===== src/rtl/intc_bridge_if.sv =====
// Data-bus slave port of the interrupt controller: CPU address/store signals in,
// combinational read data and window hit out.
interface intc_bridge_if;
    logic [31:0] m_data_addr;
    logic [31:0] m_data_wdata;
    logic [3:0]  m_data_byteen;
    logic [31:0] rdata;
    logic        hit;

    modport master (
        output m_data_addr, m_data_wdata, m_data_byteen,
        input  rdata, hit
    );

    modport slave (
        input  m_data_addr, m_data_wdata, m_data_byteen,
        output rdata, hit
    );
endinterface


===== src/rtl/intc_bridge.sv =====
// Memory-mapped interrupt controller: pending/mask/mode/status registers, one registered
// request per source. Define INTC_SYNC_EN to put a 2-flop synchronizer on src_in.
module intc_bridge #(
    parameter int unsigned N_SRC = 6,
    parameter logic [31:0] BASE  = 32'h0000_7F20
) (
    input  logic             clk,
    input  logic             reset,
    input  logic [N_SRC-1:0] src_in,
    intc_bridge_if.slave     bus,
    output logic [N_SRC-1:0] hw_int,
    output logic             irq
);
    localparam int unsigned IDX_W    = 5;
    localparam logic [1:0]  REG_PEND = 2'd0;
    localparam logic [1:0]  REG_MASK = 2'd1;
    localparam logic [1:0]  REG_MODE = 2'd2;
    localparam logic [1:0]  REG_STAT = 2'd3;

    logic [N_SRC-1:0] pend, mask, mode;
    logic [N_SRC-1:0] s, s_q;
    logic [N_SRC-1:0] set, clr, active;
    logic [N_SRC-1:0] lane_n, wdata_n;
    logic [31:0]      lane_mask;
    logic [1:0]       sel;
    logic             wr_en;
    logic [IDX_W-1:0] idx;
    logic [31:0]      rdata_c;
    logic             unused_bits;

`ifdef INTC_SYNC_EN
    logic [N_SRC-1:0] sync1, sync2;

    // Two-flop synchronizer for asynchronous sources
    always_ff @(posedge clk or negedge reset) begin
        if (!reset) begin
            sync1 <= '0;
            sync2 <= '0;
        end else begin
            sync1 <= src_in;
            sync2 <= sync1;
        end
    end
    assign s = sync2;
`else
    assign s = src_in;
`endif

    assign bus.hit   = (bus.m_data_addr[31:4] == BASE[31:4]);
    assign sel       = bus.m_data_addr[3:2];
    assign wr_en     = bus.hit && (|bus.m_data_byteen);
    assign lane_mask = {{8{bus.m_data_byteen[3]}}, {8{bus.m_data_byteen[2]}},
                        {8{bus.m_data_byteen[1]}}, {8{bus.m_data_byteen[0]}}};
    assign lane_n    = lane_mask[N_SRC-1:0];
    assign wdata_n   = bus.m_data_wdata[N_SRC-1:0];

    assign set    = (mode & s & ~s_q) | (~mode & s);
    assign clr    = (wr_en && sel == REG_PEND) ? (wdata_n & lane_n) : '0;
    assign active = pend & mask;

    // Lowest-numbered active source wins the status index
    always_comb begin
        idx = '0;
        for (int i = int'(N_SRC) - 1; i >= 0; i--) begin
            if (active[i]) idx = IDX_W'(i);
        end
    end

    always_comb begin
        rdata_c = '0;
        if (bus.hit) begin
            case (sel)
                REG_PEND: rdata_c = 32'(pend);
                REG_MASK: rdata_c = 32'(mask);
                REG_MODE: rdata_c = 32'(mode);
                REG_STAT: rdata_c = {|active, 26'd0, idx};
                default:  rdata_c = '0;
            endcase
        end
    end
    assign bus.rdata = rdata_c;

    // Set takes priority over a same-edge W1C; outputs use pre-update pend/mask
    always_ff @(posedge clk or negedge reset) begin
        if (!reset) begin
            pend   <= '0;
            mask   <= '0;
            mode   <= '0;
            s_q    <= '0;
            hw_int <= '0;
            irq    <= 1'b0;
        end else begin
            s_q    <= s;
            pend   <= (pend & ~clr) | set;
            hw_int <= active;
            irq    <= |active;
            if (wr_en && sel == REG_MASK) mask <= (mask & ~lane_n) | (wdata_n & lane_n);
            if (wr_en && sel == REG_MODE) mode <= (mode & ~lane_n) | (wdata_n & lane_n);
        end
    end

    assign unused_bits = ^{bus.m_data_addr[1:0], bus.m_data_wdata, lane_mask};
endmodule


===== src/flat_wrapper.sv =====
// flat-port wrapper written by rule: the top's interface ports become plain ports
module intc_bridge_flat 
#(
    parameter int unsigned N_SRC = 6,
    parameter logic [31:0] BASE  = 32'h0000_7F20
)
  (clk, reset, src_in, hw_int, irq, bus_m_data_addr, bus_m_data_wdata, bus_m_data_byteen, bus_rdata, bus_hit);
  intc_bridge_if bus_i ();
  input  logic clk;
  input  logic reset;
  input  logic [N_SRC-1:0] src_in;
  output logic [N_SRC-1:0] hw_int;
  output logic irq;
  input wire logic [$bits(bus_i.m_data_addr)-1:0] bus_m_data_addr;
  input wire logic [$bits(bus_i.m_data_wdata)-1:0] bus_m_data_wdata;
  input wire logic [$bits(bus_i.m_data_byteen)-1:0] bus_m_data_byteen;
  output wire logic [$bits(bus_i.rdata)-1:0] bus_rdata;
  output wire logic [$bits(bus_i.hit)-1:0] bus_hit;
  assign bus_i.m_data_addr = bus_m_data_addr;
  assign bus_i.m_data_wdata = bus_m_data_wdata;
  assign bus_i.m_data_byteen = bus_m_data_byteen;
  assign bus_rdata = bus_i.rdata;
  assign bus_hit = bus_i.hit;
  intc_bridge #(.N_SRC(N_SRC), .BASE(BASE)) u_core (.clk(clk), .reset(reset), .src_in(src_in), .bus(bus_i), .hw_int(hw_int), .irq(irq));
endmodule

===== config.mk =====
export PLATFORM = ihp-sg13g2
export DESIGN_NAME = intc_bridge_flat
export DESIGN_NICKNAME = d
export VERILOG_FILES = /design/src/rtl/intc_bridge_if.sv /design/src/rtl/intc_bridge.sv /design/src/flat_wrapper.sv
export SDC_FILE = /design/constraint.sdc
export NUM_CORES = 1
export LEC_CHECK = 0
export ABC_AREA = 1
export BUFFER_PORTS_ARGS = -buffer_cell sg13g2_buf_2
export CAP_MARGIN = 20
export CORE_MARGIN = 24
export CORE_UTILIZATION = 30
export CTS_CLUSTER_SIZE = 7
export DETAILED_ROUTE_END_ITERATION = 8
export MAX_ROUTING_LAYER = Metal4
export SYNTH_ARGS = -nofsm -noshare
export SYNTH_HDL_FRONTEND = slang
export SYNTH_SLANG_ARGS = --single-unit

===== constraint.sdc =====
create_clock -name clk -period 1 [get_ports clk]
set_input_delay 0.05 -clock clk [delete_from_list [all_inputs] [get_ports clk]]
set_output_delay 0.05 -clock clk [all_outputs]
set_load 0.05 [all_outputs]

Yosys cells after proc, flatten, opt, wreduce, memory -nomap -nowiden
Cells that the tools add are included.
Storage, ports and cells
  register bits: 31
  input port bits: 76
  output and inout bits: 40
  logic and storage cells: 42
Operators by class
  eq/ne operators: 4
  mux-type cells: 9
  bitwise operators: 16
  reduce and logical (&&, ||, !) cells: 7
Operator list (number)
  $pmux W32 S4: 1
  $and A6 B6 Y6: 8
  $mux W32: 1
  $eq A28 B11 Y1 const B: 1
  $mux W5: 5
  $not A6 Y6: 4
  $or A6 B6 Y6: 4
  $mux W6: 1
  $reduce_or A6 Y1: 1
  $eq A2 B2 Y1 const B: 2
  $logic_and A1 B1 Y1: 4
  $reduce_or A4 Y1: 1
  $mux W3: 1
  $eq A2 B1 Y1 const B: 1
  $logic_not A2 Y1: 1

Depth between registers and ports, before layout
Gate-level depths: netlist (run 1).
  depth after elaboration: 9
  depth in mapped cells: 9
  mapped depth without buffers: 9

Worst setup path before layout (run 1)
No wires, ideal clock.
  path type: input port to output port
  from: input bus_m_data_addr[22]
  to: output bus_rdata[31]
  data arrival time: 1.185 ns
  required time: 0.950 ns
  path slack: -0.235 ns
  stages: 7
  path buffers: 0
  cells stage by stage: inv_1 > nand2_1 > nor2_2 > nand3_1 > nor2_2 > inv_2 > nor3_1
On the way
  longest elaborated chain between the ends: 2
RTL lines
  from (decl): RTL line flat_wrapper.sv:14  | input wire logic [$bits(bus_i.m_data_addr)-1:0] bus_m_data_addr;
  $eq A28 B11 Y1: RTL line intc_bridge.sv:49  | assign bus.hit = (bus.m_data_addr[31:4] == BASE[31:4]);
  net bus_hit: RTL line flat_wrapper.sv:18  | output wire logic [$bits(bus_i.hit)-1:0] bus_hit;
  $mux W32: RTL line intc_bridge.sv:71  | if (bus.hit) begin
  to (decl): RTL line flat_wrapper.sv:17  | output wire logic [$bits(bus_i.rdata)-1:0] bus_rdata;
The timed path passes the listed nets, and every way through them passes these cells.

Final worst setup path (run 1)
  from: register u_core.mask[3]
  to: output bus_rdata[0]
On the way
  longest elaborated chain between the ends: 7
RTL lines
  from (decl): RTL line intc_bridge.sv:20  | logic [N_SRC-1:0] pend, mask, mode;
  from (signal assigned): RTL line intc_bridge.sv:97  | if (wr_en && sel == REG_MASK) mask <= (mask & ~lane_n) | (wdata_n & lane_n);
  $and A6 B6 Y6: RTL line intc_bridge.sv:59  | assign active = pend & mask;
  net u_core.active[3]: RTL line intc_bridge.sv:22  | logic [N_SRC-1:0] set, clr, active;
  $mux W5 (4 in series): RTL line intc_bridge.sv:65  | if (active[i]) idx = IDX_W'(i);
  $pmux W32 S4: RTL line intc_bridge.sv:72  | case (sel)
  $mux W32: RTL line intc_bridge.sv:71
The timed path passes the listed nets, and every way through them passes these cells. The select of a mux whose other input is x is not followed.

==> impl_metrics.yaml, run 1 <==
setup_path:
  reg2reg_from: "u_core.mask[1]$_DFFE_PN0P_"
  crit_type: "reg -> out"
  max_stage_delay_ps: 200
  rr_endpoint: "u_core.irq$_DFF_PN0_"
  timing.critical_path.mode_cell: "a21oi_2"
  slowest_stage: "dfrbpq_2"
  required_ps: 950
  cp_max_fo: 3
  r2r_setup_slack_ps: 340
  rr_worst_depth: 5
  endpoint: "bus_rdata[0]"
  worstPathArrival_ps: 910
  critPathCaptureType: "output port"
  startpoint_type: "flop"
  crit_chain: "nand2_2 -> inv_1 -> a21oi_2 -> o21ai_1 -> nand2_1 -> a21oi_2 -> buf_8"
  worstSetupStartpoint: "u_core.mask[3]$_DFFE_PN0P_"
global_route:
  grt_pass1_wl_um: 12400
  grt_max_degree: 9
  grt_usage: 0.06757
  antenna_found_initial: 0
  overflow: 0
  grt_pass1_vias: 1895
sta:
  setup_tns_ps: 0
  setup_slack_ps: 37.12
  fin_crit_ps: 962.9
  worstMarginPinSlew_ps: 238.6
  hold_viol: 0
  fin_skew_ps: 3.450
  slew_headroom: 0.9048
  drv_fanout: 0
  rsz0062_at_grt: "true"
  drv_slew: 0
  min_period_over_period: 0.9629
  setup_viol: 0
  fmax_mhz: 1039
synthesis:
  synth_seq_cells: 31
  yosysSeqAreaShare: 0.4622
  yosysUniqueCellTypes: 21
  syn_avg_cell_area_sq_um: 12.94
  netlist_area_sq_mm: 0.003286
  postSynthCellCount: 254
  yosysWarnings: 1
pwr:
  vdd_drop_max_uv: 11680
  power_w: 0.002550
  pwr_density_cell_mw_per_mm2: 585.5
  p_leak_nw: 407.9
floorplan:
  io_pins: 116
  core_sq_mm: 0.01068
  dieArea_sq_mm: 0.02330
  die_x_um: 152.7
  die_y_um: 152.7
  rows: 27
  start_util: 0.3077
  nWellTaps: 0
final_layout:
  drive_gt1_frac: 0.3429
  layout.area.seq_sq_mm: 0.001539
  fin_cells: 350
  final_area_sq_mm: 0.004355
  area_delta_synth_final_pct: 32.52
  layout_commonest_cell: "nor2_1"
  antenna_cells: 0
  final_cell_mix: "62 x nor2_1, 60 x buf_2, 39 x nand2_1, 26 x inv_1, 25 x tielo"
  num-fill-cells: 728
  multiInputGateArea_sq_mm: 0.001471
  fin_nets: 427
placement:
  place_congestion: 0.6979
  dp_slack_ps: 2.625
  postPlaceCellArea_sq_mm: 0.003946
  place.port_buffers: 62
  placed_cells: 328
  dpl.hpwl_um: 6918
routing:
  drc_errors: 0
  vias: 1711
  antenna_left: 0
  drt_iter0_drc: 81
  wl_per_cell_um: 23.52
  vias_per_cell: 4.889
  firstDrtPassIters: 4
  detail_route.wirelength_um: 8231
cts:
  cts.htree.levels: 3
  clock-root-buffer: "buf_4"
  insertion_delay_ps: 220
  cts_inserted_buffers: 9
  cts_tree: "built"
  clock-sinks: 31
  clock_path_buffers: 2
  clk_pin_slew_ps: 40
status:
  outcome: "complete, no violations"
run:
  maxCapViolCount: 0
worst_hold_path:
  hold_class: "in -> reg"
==> kinds of logic (layout without fill, tap and decap cells) <==
kind of cell,Yosys count,count (layout),synth area share
flip-flops,31,31,0.4622
AND/OR/NAND/NOR,152,152,0.3788
AO/OA/AOI/OAI,15,15,0.04970
other,1,25,0.002209
buffers and inverters,55,127,0.1071
==> per-stage QoR <==
step | util | hold WS (ps)
2_1_floorplan | - | 82.23
3_3_place_gp | 0.3695 | 149.1
3_5_place_dp | 0.3695 | 148.9
4_1_cts | 0.4052 | 12.03
5_1_grt | 0.4077 | 16.17
6_report | 0.4077 | 25.65
==> how the worst min path moves through the flow <==
stage,from,endpoint,slack (ps),depth (start not counted)
detailed placement,src_in[1],u_core.s_q[1]$_DFF_PN0_,150,1
CTS,bus_m_data_wdata[0],u_core.mask[0]$_DFFE_PN0P_,10,3
global route,bus_m_data_wdata[4],u_core.mask[4]$_DFFE_PN0P_,20,3
finish,bus_m_data_wdata[0],u_core.mode[0]$_DFFE_PN0P_,30,3
global placement,src_in[3],u_core.s_q[3]$_DFF_PN0_,150,1
floorplan,src_in[0],u_core.s_q[0]$_DFF_PN0_,80,0
==> power by group <==
part | switching, W | internal [W] | total [W]
logic | 0.000189 | 0.0000949 | 0.000284
clock network | 0.000287 | 0.000331 | 0.000618
registers | 0.00000183 | 0.00165 | 0.00165
total | 0.000477 | 0.00207 | 0.00255
==> metal layers <==
metal | up-vias | share of wire | routed length [um] | track usage
Metal4 | 0 | 0.011 | 87 | 0.001162
Metal5 | - | 0 | 0 | -
Metal2 | 734 | 0.50 | 4094 | 0.1077
Metal1 | 958 | - | - | -
Metal3 | 19 | 0.49 | 4049 | 0.08777
==> final cells by class <==
class	count	share of cell area
tie cells	25	0.04167
multi-input cells	167	0.3379
inverters	30	0.04042
repair buffers	87	0.1954
clock buffers	9	0.03000
clock inverters	1	0.001250
flip-flops and latches	31	0.3533
==> Yosys cell counts, drive strengths merged <==
master	instances	area share
tielo	1	0.0022
nand3	11	0.030
o21ai	7	0.019
nor2b	10	0.032
and2	1	0.0028
nor2	71	0.17
and3	1	0.0039
buf	25	0.055
nand2b	2	0.0055
nand4	1	0.0033
nand2	48	0.11
a21oi	3	0.0083
a221oi	5	0.022
inv	30	0.052
dfrbpq	31	0.46
nor3	7	0.028
==> sequential cells by signal, indices dropped and copies added, names as in the netlist <==
register and cells:
u_core.hw_int 6, u_core.irq 1, u_core.mask 6, u_core.mode 6, u_core.pend 6, u_core.s_q 6
==> timing repair <==
item,in CTS,in global routing
setup endpoints to repair,4,6
resized for setup,26,7
hold endpoints to repair,9,0
setup buffers,6,0
pin swaps,6,8
hold buffers,6,0
==> critical path, delay by kind of cell (launching register included) <==
| kind | cells | cell delay (ps) |
|---|---|---|
| AOI/OAI and AO/OA | 3 | 190 |
| and+or+nand+nor | 2 | 140 |
| DFF | 1 | 200 |
| buffers and inverters | 2 | 150 |
No activity file was read; power rests on OpenSTA's default activity.
==> inputs of run 2 (changes only) <==
--- a/config.mk
+++ b/config.mk
@@ -6,13 +6,16 @@
 export NUM_CORES = 1
 export LEC_CHECK = 0
 export ABC_AREA = 1
+export ABC_CLOCK_PERIOD_IN_PS = 1000
 export BUFFER_PORTS_ARGS = -buffer_cell sg13g2_buf_2
 export CAP_MARGIN = 20
 export CORE_MARGIN = 24
 export CORE_UTILIZATION = 30
 export CTS_CLUSTER_SIZE = 7
 export DETAILED_ROUTE_END_ITERATION = 8
+export GPL_ROUTABILITY_DRIVEN = 1
 export MAX_ROUTING_LAYER = Metal4
+export SETUP_SLACK_MARGIN = 0.4
 export SYNTH_ARGS = -nofsm -noshare
 export SYNTH_HDL_FRONTEND = slang
 export SYNTH_SLANG_ARGS = --single-unit
==> run 2 against run 1 <==
The run now ends with setup timing unresolved. First-iteration DRC count down 11%. Total power up 2.8%. Clock power down 1%. Critical path depth down 2. Maximum frequency down 4.1%. Via count up 4.3%. Combinational power up 27%. Worst setup slack worse by 41 ps. Flip-flop and latch count unchanged. Sequential power about the same. Largest cell class is now multi-input gates. Largest power group unchanged.
==> impl_metrics.yaml, run 2 (synthesis gave the netlist of run 1 again) <==
placement:
  place.port_buffers: 62
  dpl.hpwl_um: 6744
  place_congestion: 0.6993
  dp_slack_ps: -5.642
routing:
  detail_route.wirelength_um: 8782
  antenna_left: 0
  drt_iter0_drc: 72
  wl_metal3_um: 4079
  drc_errors: 0
  vias: 1784
  metal2Wirelength_um: 4466
  wl_per_cell_um: 23.23
  wl_metal4_um: 236
  firstDrtPassIters: 4
  vias_per_cell: 4.720
cts:
  cts_inserted_buffers: 9
  insertion_delay_ps: 230
  cts.htree.levels: 3
  cts_tree: "built"
  clk_pin_slew_ps: 40
  clock_path_buffers: 2
  clock-root-buffer: "buf_4"
  clock-sinks: 31
setup_path:
  critPathCaptureType: "output port"
  required_ps: 950
  slowest_stage: "dfrbpq_2"
  r2r_setup_slack_ps: 300
  max_stage_delay_ps: 200
  crit_type: "reg -> out"
  cp_max_fo: 3
  crit_chain: "nand2_2 -> nand2_1 -> nand4_1 -> a21oi_2 -> buf_8"
  worstPathArrival_ps: 950
  startpoint_type: "flop"
sta:
  drv_fanout: 0
  slew_headroom: 0.9092
  hold_viol: 0
  setup_slack_ps: -3.685
  min_period_over_period: 1.004
  fmax_mhz: 996.3
  drv_slew: 0
  setup_viol: 2
  fin_crit_ps: 1004
  rsz0062_at_grt: "true"
  fin_skew_ps: 3.251
  worstMarginPinSlew_ps: 227.7
final_layout:
  fin_nets: 455
  area_delta_synth_final_pct: 59.58
  final_cell_mix: "47 x buf_2, 42 x nor2_2, 30 x nand2_1, 29 x nor2_1, 29 x buf_1"
  drive_gt1_frac: 0.4947
  layout_commonest_cell: "buf_2"
  antenna_cells: 0
pwr:
  power_w: 0.002622
  pwr_density_cell_mw_per_mm2: 500.0
  vdd_drop_max_uv: 25420
  p_leak_nw: 380.5
floorplan:
  rows: 27
  die_x_um: 152.7
  nWellTaps: 0
  core_sq_mm: 0.01068
  die_y_um: 152.7
  io_pins: 116
  start_util: 0.3077
  dieArea_sq_mm: 0.02330
global_route:
  grt_pass1_wl_um: 13150
  grt_usage: 0.07097
  grt_pass1_vias: 1963
  overflow: 0
  grt_max_degree: 9
  antenna_found_initial: 0
run:
  maxCapViolCount: 0
status:
  violations: "setup timing"
  outcome: "finished, violations left"
worst_hold_path:
  hold_class: "in -> reg"
[run 2: cell count changes in the layout (fill, tap and decap cells not counted), moves of 4 or more]
| cell | change |
|---|---|
| nand2_2 | +9 |
| inv_1 | -7 |
| nor2_2 | +33 |
| nand2_1 | -9 |
| nor2_1 | -33 |
| buf_8 | +22 |
| buf_2 | -13 |
| buf_4 | +4 |
| buf_1 | +12 |
[run 2: final cells by class]
| cell class | count | area (sq um) |
|---|---|---|
| clock buffer | 9 | 130.6 |
| clock inverter | 1 | 5.443 |
| fill | 654 | 5436 |
| inverter | 30 | 232.2 |
| multi-input combinational | 167 | 1617 |
| sequential | 31 | 1544 |
| tie | 25 | 181.4 |
| timing repair buffer | 115 | 1533 |
[run 2: path summary, 6_finish.rpt]
path	from	end	cells after the start
worst max-delay path	u_core.mask[4]$_DFFE_PN0P_	bus_rdata[2]	5
worst min-delay path	bus_m_data_wdata[2]	u_core.mask[2]$_DFFE_PN0P_	3
worst max register to register	u_core.pend[0]$_DFF_PN0_	u_core.irq$_DFF_PN0_	5
worst min register to register	u_core.mode[0]$_DFFE_PN0P_	u_core.mode[0]$_DFFE_PN0P_	2
max in group asynchronous	reset	u_core.mode[2]$_DFFE_PN0P_	2
min in group asynchronous	reset	u_core.irq$_DFF_PN0_	1
[run 2: repair_timing]
action	CTS	global route
setup endpoints to repair	28	35
pin swaps	26	15
setup buffers	28	3
resized for setup	86	37
hold buffers	6	0
hold endpoints to repair	7	0
[run 2: per-layer routing]
metal	track usage	part of all wire
Metal2	0.1228	0.51
Metal3	0.08569	0.46
Metal4	0	0.027
Metal5	-	0
[run 2: worst max-delay path: cells and delay by family, from the launching register on]
kind	cells	cell delay [ps]
compound gates	1	120
buf+inv	1	110
flops	1	200
simple gates	3	290
[run 2: per-stage QoR]
step	TNS, ps	util	instance area [sq um]	std cells	hold slack (ps)
final	-6.390	0.4910	5244	378	20.14
after global routing	-346.9	0.4910	5244	378	5.193
after CTS	-73.69	0.4704	5024	375	16.87
after detailed placement	-6.332	0.3821	4081	331	148.3
after global placement	0	0.3821	4081	331	148.9
after floorplan	-15.44	-	3562	278	82.23
[run 2: where the power goes]
part           internal [W]  total, W  switching (W)
sequential          0.00165   0.00165     0.00000158
combinational      0.000157  0.000361       0.000204
clock              0.000331  0.000612       0.000281
total               0.00213   0.00262       0.000487
